<file path="config.mk">
export PLATFORM = ihp-sg13g2
export DESIGN_NAME = reg_op_sequencer
export DESIGN_NICKNAME = d
export VERILOG_FILES = /design/src/rtl/reg_op_sequencer.sv
export SDC_FILE = /design/constraint.sdc
export NUM_CORES = 1
export LEC_CHECK = 0
export BUFFER_PORTS_ARGS = -buffer_cell sg13g2_buf_2
export CAP_MARGIN = 30
export CORE_MARGIN = 25
export CORE_UTILIZATION = 50
export CTS_CLUSTER_SIZE = 6
export DETAILED_ROUTE_END_ITERATION = 12
export PLACE_DENSITY = 0.82
export SYNTH_ARGS = -nofsm -noshare
export SYNTH_HDL_FRONTEND = slang
export SYNTH_SLANG_ARGS = --single-unit
</file>
<file path="constraint.sdc">
create_clock -name clk -period 2.15 [get_ports clk]
set_input_delay 0.645 -clock clk [delete_from_list [all_inputs] [get_ports clk]]
set_output_delay 0.645 -clock clk [all_outputs]
set_load 0.02 [all_outputs]
</file>
<file path="src/rtl/reg_op_sequencer.sv">
// reg_op_sequencer
//   Command-driven read-modify-write sequencer sitting in front of the 4004
//   register file. Each accepted command walks IDLE -> READ -> WRITE -> DONE:
//   the register file is read in READ, at most one write strobe fires in
//   WRITE, and a one-cycle result pulse is returned in DONE.
//
//   Build option: define REG_SEQ_ALU_EN to execute ops 6 (ADD) and 7 (SUB);
//   without it those opcodes complete as illegal.
//
// Ports
//   clk, rst                    clock, asynchronous active-high reset
//   cmdValid/cmdReady           command handshake (ready only in IDLE)
//   cmdOp, cmdReg, cmdImm       opcode, register index, FIM immediate {even,odd}
//   accIn, cyIn                 accumulator and carry in
//   doneValid                   one-cycle result strobe
//   accOut, cyOut, jumpTaken,
//   pairOut, illegalOp          results, forced to 0 while doneValid=0
//   busy                        FSM not in IDLE
//   regWe/regAddr/regDin        single-register write port
//   pairWe/pairAddr/pairDin     register-pair write port
//   regDout, pairDout           combinational register-file read data
module reg_op_sequencer #(
    parameter int WORD_W = 4,
    parameter int ADDR_W = 4
) (
    input  logic                  clk,
    input  logic                  rst,
    input  logic                  cmdValid,
    output logic                  cmdReady,
    input  logic [2:0]            cmdOp,
    input  logic [ADDR_W-1:0]     cmdReg,
    input  logic [2*WORD_W-1:0]   cmdImm,
    input  logic [WORD_W-1:0]     accIn,
    input  logic                  cyIn,
    output logic                  doneValid,
    output logic [WORD_W-1:0]     accOut,
    output logic                  cyOut,
    output logic                  jumpTaken,
    output logic [2*WORD_W-1:0]   pairOut,
    output logic                  illegalOp,
    output logic                  busy,
    output logic                  regWe,
    output logic [ADDR_W-1:0]     regAddr,
    output logic [WORD_W-1:0]     regDin,
    output logic                  pairWe,
    output logic [ADDR_W-1:0]     pairAddr,
    output logic [2*WORD_W-1:0]   pairDin,
    input  logic [WORD_W-1:0]     regDout,
    input  logic [2*WORD_W-1:0]   pairDout
);

    localparam logic [2:0] OP_INC = 3'd0;
    localparam logic [2:0] OP_ISZ = 3'd1;
    localparam logic [2:0] OP_XCH = 3'd2;
    localparam logic [2:0] OP_LD  = 3'd3;
    localparam logic [2:0] OP_FIM = 3'd4;
    localparam logic [2:0] OP_SRC = 3'd5;
`ifdef REG_SEQ_ALU_EN
    localparam logic [2:0] OP_ADD = 3'd6;
    localparam logic [2:0] OP_SUB = 3'd7;
`endif

    typedef enum logic [1:0] {
        S_IDLE  = 2'd0,
        S_READ  = 2'd1,
        S_WRITE = 2'd2,
        S_DONE  = 2'd3
    } state_t;

    state_t state, state_nx;

    // latched command
    logic [2:0]          op_q;
    logic [ADDR_W-1:0]   reg_q;
    logic [2*WORD_W-1:0] imm_q;
    logic [WORD_W-1:0]   acc_q;
`ifdef REG_SEQ_ALU_EN
    logic                cy_q;
`else
    logic                unused_cy;
    assign unused_cy = cyIn;
`endif

    // write strobes / data and results, captured at the end of READ
    logic                we_q, pwe_q;
    logic [WORD_W-1:0]   din_q;
    logic [WORD_W-1:0]   res_acc;
    logic                res_cy, res_jmp, res_ill;
    logic [2*WORD_W-1:0] res_pair;

    // combinational evaluation of the latched op against the read data
    logic [WORD_W-1:0]   inc_val;
    logic [WORD_W-1:0]   nx_acc, nx_din;
    logic                nx_cy, nx_jmp, nx_ill, nx_we, nx_pwe;
    logic [2*WORD_W-1:0] nx_pair;
`ifdef REG_SEQ_ALU_EN
    logic [WORD_W:0]     sum_add, sum_sub;
`endif

    always_ff @(posedge clk or posedge rst) begin
        if (rst) state <= S_IDLE;
        else     state <= state_nx;
    end

    always_comb begin
        state_nx = state;
        case (state)
            S_IDLE:  if (cmdValid) state_nx = S_READ;
            S_READ:  state_nx = S_WRITE;
            S_WRITE: state_nx = S_DONE;
            default: state_nx = S_IDLE;
        endcase
    end

    always_comb begin
        inc_val = regDout + {{(WORD_W-1){1'b0}}, 1'b1};
`ifdef REG_SEQ_ALU_EN
        sum_add = {1'b0, acc_q} + {1'b0, regDout} + {{WORD_W{1'b0}}, cy_q};
        // 4004 subtract: borrow is the inverted carry in both directions
        sum_sub = {1'b0, acc_q} + {1'b0, ~regDout} + {{WORD_W{1'b0}}, ~cy_q};
`endif
        nx_acc  = acc_q;
        nx_cy   = 1'b0;
        nx_jmp  = 1'b0;
        nx_pair = '0;
        nx_ill  = 1'b0;
        nx_we   = 1'b0;
        nx_pwe  = 1'b0;
        nx_din  = '0;
        case (op_q)
            OP_INC: begin
                nx_we  = 1'b1;
                nx_din = inc_val;
            end
            OP_ISZ: begin
                nx_we  = 1'b1;
                nx_din = inc_val;
                nx_jmp = (inc_val != '0);
            end
            OP_XCH: begin
                nx_we  = 1'b1;
                nx_din = acc_q;
                nx_acc = regDout;
            end
            OP_LD:  nx_acc = regDout;
            OP_FIM: nx_pwe = 1'b1;
            OP_SRC: nx_pair = pairDout;
`ifdef REG_SEQ_ALU_EN
            OP_ADD: {nx_cy, nx_acc} = sum_add;
            OP_SUB: {nx_cy, nx_acc} = sum_sub;
`endif
            default: nx_ill = 1'b1;
        endcase
    end

    always_ff @(posedge clk or posedge rst) begin
        if (rst) begin
            op_q     <= '0;
            reg_q    <= '0;
            imm_q    <= '0;
            acc_q    <= '0;
`ifdef REG_SEQ_ALU_EN
            cy_q     <= 1'b0;
`endif
            we_q     <= 1'b0;
            pwe_q    <= 1'b0;
            din_q    <= '0;
            res_acc  <= '0;
            res_cy   <= 1'b0;
            res_jmp  <= 1'b0;
            res_ill  <= 1'b0;
            res_pair <= '0;
        end else begin
            if (state == S_IDLE && cmdValid) begin
                op_q  <= cmdOp;
                reg_q <= cmdReg;
                imm_q <= cmdImm;
                acc_q <= accIn;
`ifdef REG_SEQ_ALU_EN
                cy_q  <= cyIn;
`endif
            end
            // strobes live for exactly the WRITE cycle
            we_q  <= 1'b0;
            pwe_q <= 1'b0;
            if (state == S_READ) begin
                we_q     <= nx_we;
                pwe_q    <= nx_pwe;
                din_q    <= nx_din;
                res_acc  <= nx_acc;
                res_cy   <= nx_cy;
                res_jmp  <= nx_jmp;
                res_ill  <= nx_ill;
                res_pair <= nx_pair;
            end
        end
    end

    logic active;
    assign active = (state == S_READ) || (state == S_WRITE);

    assign cmdReady  = (state == S_IDLE);
    assign busy      = (state != S_IDLE);
    assign doneValid = (state == S_DONE);

    // addresses come straight from the latched index so they are valid for
    // the combinational read in READ and unchanged through WRITE
    assign regAddr  = active ? reg_q : '0;
    assign pairAddr = active ? {reg_q[ADDR_W-1:1], 1'b0} : '0;
    // READ shows the value about to be written; WRITE shows the registered copy
    assign regDin   = (state == S_READ)  ? nx_din :
                      (state == S_WRITE) ? din_q  : '0;
    assign pairDin  = active ? imm_q : '0;
    assign regWe    = we_q;
    assign pairWe   = pwe_q;

    assign accOut    = doneValid ? res_acc  : '0;
    assign cyOut     = doneValid & res_cy;
    assign jumpTaken = doneValid & res_jmp;
    assign pairOut   = doneValid ? res_pair : '0;
    assign illegalOp = doneValid & res_ill;

endmodule

</file>
# Yosys cells after proc, flatten, opt, wreduce, memory -nomap -nowiden
# Index checks and enable logic that the tools add are counted.
# W data, S select, Z words.
[totals]
out_inout_bits = 40
input_bits = 35
register_bits = 41
[op_classes]
n_eq_ne = 9
muxes = 18
n_reduce_logical = 10
n_bitwise = 2
add_sub_neg = 1
[ops]
columns = ["operator", "count"]
rows = [
  ["$mux W4", 6],
  ["$mux W8", 3],
  ["$pmux W4 S2", 1],
  ["$eq A3 B2 Y1 const B", 2],
  ["$eq A3 B3 Y1 const B", 2],
  ["$mux W1", 6],
  ["$pmux W2 S3", 1],
  ["$reduce_or A6 Y1", 1],
  ["$add A4 B1 Y4 const B", 1],
  ["$eq A2 B2 Y1 const B", 2],
  ["$reduce_bool A4 Y1", 1],
  ["$reduce_or A2 Y1", 2],
  ["$eq A3 B1 Y1 const B", 1],
  ["$logic_not A3 Y1", 1],
  ["$reduce_or A3 Y1", 1],
  ["$and A1 B1 Y1", 2],
  ["$eq A2 B1 Y1 const B", 1],
  ["$logic_not A2 Y1", 1],
  ["$mux W2", 1],
  ["$ne A2 B2 Y1 const B", 1],
  ["$reduce_bool A2 Y1", 1],
  ["$logic_and A1 B1 Y1", 1],
  ["$logic_or A1 B1 Y1", 1],
]

# Logic depth before layout (Yosys ltp)
# Gate-level depths: netlist (run 1).
[logic_depth]
ltp_word = 4
ltp_mapped = 6
mapped_depth_nobuf = 4

# Least setup slack after synthesis (run 1)
# No wires, ideal clock.
[synth_timing]
path_kind = "input to output"
start = "in regDout[0]"
end = "out regDin[3]"
path_stages = 4
t_required_ns = 1.505
setup_slack_ns = 0.418
arrival_ns = 1.087
path_cell_list = "and3_1 -> or3_1 -> nand4_1 -> nand2_1"
[synth_via]
elab_chain_cells = 3
[synth_lines]
columns = ["element", "line_no", "text"]
rows = [
  ["start, declared", "48", "input logic [WORD_W-1:0] regDout,"],
  ["$add A4 B1 Y4", "116", "inc_val = regDout + {{(WORD_W-1){1'b0}}, 1'b1};"],
  ["$pmux W4 S2", "130", "case (op_q)"],
  ["$mux W4", "211", "assign regDin = (state == S_READ) ? nx_din :"],
  ["end, declared", "44", "output logic [WORD_W-1:0] regDin,"],
]
# Every way passes these cells.

# Worst setup path after layout (run 1)
# Same ends and word-level chain as after synthesis.

==> flow_summary.toml, run 1 <==
[global_route]
grt_usage_pct = 5.41
grt_pass1_vias = 1545
grt_pass1_wl_um = 10400
antenna_found_initial = 0
grt_max_degree = 9
gr-total-overflow = 0

[clock_network]
clk_path_buf_depth = 2
cts-buffers-inserted = 9
clkTransAtPathRegs_ns = 0.04
post-cts-setup-buffers = 0
cts_hold_buf = 0
cts.htree.levels = 3
insertion_delay_ns = 0.22
cts_resized = 0
cts_root_buf = "buf_4"
cts_tree = "done"
clock_sinks = 41

[synth]
ys_types = 27
mappedNetlistArea_um2 = 3520
synth.yosys.warnings = 1
syn_inst = 189
synth_ff_type = "dfrbpq_1"
synth-seq-cells = 41
seq_area_frac_synth_pct = 57.1
syn_area_per_cell_um2 = 18.6

[placed_design]
dpl_worst_slack_ns = 0.213
place_inst = 265
io_buffers = 71
dp_hpwl_um = 5810
gp_congestion = 0.540
postPlaceCellArea_um2 = 4170

[die]
fp.coreArea_um2 = 6590
initial_utilization_pct = 53.4
ios = 75
die_height_um = 134
die_width_um = 134
die_area_um2 = 17900
row_count = 21
tapCellCount = 0

[drt]
wl_metal3_um = 3630
vias = 1434
viasPerCell = 5.10
drc = 0
route.metal4.wl_um = 26
detail-route-antenna-nets = 0
routed_wirelength_um = 6830
detail_route.wl_per_cell_um = 24.3
drtIter0Drc = 111
wl_metal2_um = 3180
firstDrtPassIters = 4

[timing]
relSlewSlack_pct = 85.7
timing.final.crit_share_pct = 90.8
tns_ns = 0
rsz0062_at_grt = "false"
tightestPinTransition_ns = 0.358
fin_crit_ns = 1.95
fmax_mhz = 512
drv_fanout = 0
setup_violations = 0
clock_skew_ns = 0.00458
fin_ws_ns = 0.197
finalHoldViolations = 0
drv_slew = 0

[critical_path]
crit_path_max_incr_delay_ns = 0.17
path_delay_family = "simple AND/OR/NAND/NOR gates"
path_cells = "buf_2, and3_1, or3_1, nand4_1, nand2_1, buf_2"
crit_start = "regDout[0]"
critical_path_required_ns = 1.50
r2r-end = "din_q[3]"
r2r-start = "state[1]"
cpMostUsedCell = "buf_2"
cp.arrival_ns = 1.31
crit_type = "in2out"
end_kind = "primary output"
start_kind = "input pin"
r2r_cells = 7
r2r_slack_ns = 0.93
path_max_fanout = 5
crit_path_top_delay_cell = "nand4_1"
worst-path-buf-inv = 2

[power]
switching_share_pct = 29.1
intPower_w = 0.00218
clockPowerShare_pct = 10.7
leakage_nw = 166
p_sw_w = 0.000897
p_comb_share_pct = 36.1
powerDensity_nw_per_um2 = 710
power.share.sequential_pct = 53.2
vdd_ir_drop_max_v = 0.00383

[worst_hold_path]
min_path_type = "reg2reg"
holdPathEnd = "res_acc[0]"
hold_depth = 2
hold_start = "res_acc[0]"

[cells_and_area]
nNetsFinal = 311
drive_gt1_share_pct = 28.8
finalNonFillerCells = 281
final_util_pct = 65.8
design_area_um2 = 4340
antennaDiodeCount = 0
syn_to_final_growth_pct = 23.2

[flow_run]
maxCapViolCount = 0

[status]
status = "finished, final reports clean"
-- per-layer routing --
layer   part of all wire (%)  track usage (%)  vias to the layer above
Metal3                    53             10.1                        6
Metal1                     -                -                      829
Metal4                  0.38                0                        0
Metal2                    46             11.6                      599
Metal5                     0                0                        -
-- layout by cell type (no fill, tap or decap), types with 4 or more instances in the layout --
master     n
buf_1     19
nor2b_1    6
a21oi_1    5
buf_4      9
a22oi_1    9
and2_1    29
inv_1     21
a21o_1     4
buf_2     71
dfrbpq_1  41
mux2_1    19
nand2_1   16
nor2_1     5
o21ai_1   11
-- cells by family (layout without fill, tap and decap cells) --
logic type | count (synthesis) | in the layout | share of synthesized area, %
buf+inv | 29 | 120 | 6.19
simple gates | 67 | 67 | 17.2
mux | 19 | 19 | 9.79
flops | 41 | 41 | 57.1
xor+xnor | 3 | 3 | 1.24
other cells | 1 | 2 | 0.206
compound gates | 29 | 29 | 8.34
-- power groups by stage --
| stage | registers [W] | clock network [W] | logic [W] |
|---|---|---|---|
| finish | 0.00164 | 0.000330 | 0.00111 |
| detailed placement | 0.00165 | 0 | 0.00113 |
| CTS | 0.00164 | 0.000338 | 0.00113 |
| global route | 0.00167 | 0.000370 | 0.00123 |
| global placement | 0.00164 | 0 | 0.00111 |
| floorplan | 0.00160 | 0 | 0.000796 |
-- final cells by class --
cell class / count / area, um2
Clock buffer: 9 / 131
Clock inverter: 7 / 38.1
Fill cell: 334 / 2260
Inverter: 14 / 76.2
Multi-Input combinational cell: 118 / 1290
Sequential cell: 41 / 2010
Tie cell: 2 / 14.5
Timing Repair Buffer: 90 / 782
-- registers in the layout (all words and copies together), names as in the netlist, 2 cells and up --
name      count
acc_q         4
din_q         4
imm_q         8
op_q          3
reg_q         4
res_acc       4
res_pair      8
state         2
-- worst max path at each step --
stage,cells after the start,end,slack [ns]
floorplan,4,regDin[3],0.42
global placement,6,regDin[3],0.25
detailed placement,6,regDin[3],0.21
CTS,6,regDin[3],0.21
global route,6,regDin[3],0.15
finish,6,regDin[3],0.20
-- per-stage QoR --
stage / power [W] / hold WS (ns)
2_1_floorplan: 0.00240 / 0.261
3_3_place_gp: 0.00275 / 0.270
3_5_place_dp: 0.00278 / 0.277
4_1_cts: 0.00311 / 0.288
5_1_grt: 0.00327 / 0.305
6_report: 0.00308 / 0.286
-- tightest hold or removal path, stage by stage (launching register included) --
cell and delay (ns):
dfrbpq_1 0.18, nand2_1 0.04, o21ai_1 0.04
-- synthesized netlist by cell type, drive strengths merged (2+ instances only) --
library cell | instances | area share [%]
dfrbpq | 41 | 57
and2 | 29 | 7.5
mux2 | 19 | 9.8
nand2 | 16 | 3.3
buf | 15 | 4.0
inv | 14 | 2.2
o21ai | 11 | 2.8
a22oi | 9 | 2.8
nor2b | 6 | 1.5
a21oi | 5 | 1.3
nor2 | 5 | 1.0
a21o | 4 | 1.4
nand3b | 3 | 1.1
nor4 | 2 | 0.93
xnor2 | 2 | 0.82
Note: power is estimated with default switching activity, not from simulation.
==> run 2: changes to the inputs <==
--- a/config.mk
+++ b/config.mk
@@ -8,10 +8,10 @@
 export BUFFER_PORTS_ARGS = -buffer_cell sg13g2_buf_2
 export CAP_MARGIN = 30
 export CORE_MARGIN = 25
-export CORE_UTILIZATION = 50
+export CORE_UTILIZATION = 54
 export CTS_CLUSTER_SIZE = 6
 export DETAILED_ROUTE_END_ITERATION = 12
-export PLACE_DENSITY = 0.82
+export PLACE_DENSITY = 0.87
 export SYNTH_ARGS = -nofsm -noshare
 export SYNTH_HDL_FRONTEND = slang
 export SYNTH_SLANG_ARGS = --single-unit
==> run 2 against run 1 <==
Maximum frequency grew 1.7%. Power grew 0.19%. Sequential power barely moved. Combinational power about the same. Wire length increased by 0.76%. Largest cell class unchanged.
==> flow_summary.toml, run 2 (synthesis results as in run 1) <==
[status]
status = "finished, final reports clean"

[timing]
setup_violations = 0
drv_slew = 0
finalHoldViolations = 0
tightestPinTransition_ns = 0.360
fin_crit_ns = 1.92
tns_ns = 0
fmax_mhz = 521
relSlewSlack_pct = 85.7
drv_fanout = 0
timing.final.crit_share_pct = 89.3
clock_skew_ns = 0.00755
rsz0062_at_grt = "false"

[die]
tapCellCount = 0
die_area_um2 = 17100
row_count = 20
die_height_um = 131
initial_utilization_pct = 58.1
fp.coreArea_um2 = 6060
die_width_um = 131
ios = 75

[clock_network]
cts_resized = 0
cts-buffers-inserted = 9
insertion_delay_ns = 0.23
post-cts-setup-buffers = 0
cts.htree.levels = 3
cts_root_buf = "buf_4"
cts_hold_buf = 0
cts_tree = "done"
clock_sinks = 41
clk_path_buf_depth = 2
clkTransAtPathRegs_ns = 0.04

[placed_design]
place_inst = 262
io_buffers = 71
dp_hpwl_um = 5760
postPlaceCellArea_um2 = 4150
gp_congestion = 0.537

[drt]
viasPerCell = 5.34
vias = 1484
firstDrtPassIters = 4
route.metal4.wl_um = 69
drc = 0
drtIter0Drc = 59
routed_wirelength_um = 6880
wl_metal3_um = 3470
wl_metal2_um = 3340
detail_route.wl_per_cell_um = 24.8
detail-route-antenna-nets = 0

[critical_path]
critical_path_required_ns = 1.50
start_kind = "input pin"
cp.arrival_ns = 1.27
end_kind = "primary output"
path_max_fanout = 5
crit_type = "in2out"

[cells_and_area]
mostFrequentLayoutCell = "buf_2"
syn_to_final_growth_pct = 22.6
layout_common_cells = "72 x buf_2, 41 x dfrbpq_1, 29 x and2_1, 21 x inv_1, 19 x mux2_1"
top_regs = "imm_q x8, res_pair x8"
nNetsFinal = 308
drive_gt1_share_pct = 29.5
design_area_um2 = 4320
antennaDiodeCount = 0
finalNonFillerCells = 278

[global_route]
grt_pass1_wl_um = 10400
grt_max_degree = 9
grt_usage_pct = 5.49
gr-total-overflow = 0
grt_pass1_vias = 1574
antenna_found_initial = 0

[power]
leakage_nw = 137
powerDensity_nw_per_um2 = 715
vdd_ir_drop_max_v = 0.00720

[flow_run]
maxCapViolCount = 0

[worst_hold_path]
min_path_type = "reg2reg"
-- run 2: cell count changes in the layout (fill, tap and decap cells not counted) --
cell | before | now
buf_1 | 19 | 15
buf_2 | 71 | 72
-- run 2: final timing paths --
| check | to | startpoint | depth (start not counted) | slack, ns |
|---|---|---|---|---|
| setup / recovery | regDin[3] | regDout[0] | 6 | 0.23 |
| hold / removal | res_acc[1] | res_acc[1] | 2 | 0.28 |
| setup reg to reg | acc_q[2] | state[1] | 5 | 1.00 |
| hold reg to reg | res_acc[1] | res_acc[1] | 2 | 0.28 |
| max in group asynchronous | res_ill | rst | 4 | 0.96 |
| min in group asynchronous | reg_q[2] | rst | 2 | 0.77 |
-- run 2: through the flow --
| stage | hold WS (ns) | power (W) | util, % | setup WS (ns) |
|---|---|---|---|---|
| after floorplan | 0.261 | 0.00240 | - | 0.418 |
| after global placement | 0.270 | 0.00274 | 68.4 | 0.262 |
| after detailed placement | 0.277 | 0.00278 | 68.4 | 0.233 |
| after CTS | 0.289 | 0.00311 | 71.2 | 0.232 |
| after global routing | 0.307 | 0.00327 | 71.2 | 0.176 |
| final | 0.283 | 0.00309 | 71.2 | 0.230 |
-- run 2: layout make-up --
type                            count  area, um2
Timing Repair Buffer               87        762
Sequential cell                    41       2010
Tie cell                            2       14.5
Inverter                           14       76.2
Fill cell                         283       1740
Clock inverter                      7       38.1
Multi-Input combinational cell    118       1290
Clock buffer                        9        131
-- run 2: worst max-delay path, stage by stage --
cell     delay (ns)
buf_2          0.08
and3_1         0.16
or3_1          0.09
nand4_1        0.14
nand2_1        0.06
buf_2          0.10
-- run 2: power by group --
group	switching, W	internal [W]
clock	0.000169	0.000163
combinational	0.000610	0.000511
sequential	0.000129	0.00150
total	0.000908	0.00218
-- run 2: metal layers --
layer | share of wire, % | global-route usage [%] | vias up
Metal1 | - | - | 822
Metal2 | 49 | 12.3 | 646
Metal3 | 50 | 9.90 | 16
Metal4 | 1.0 | 0 | 0
Metal5 | 0 | 0 | -
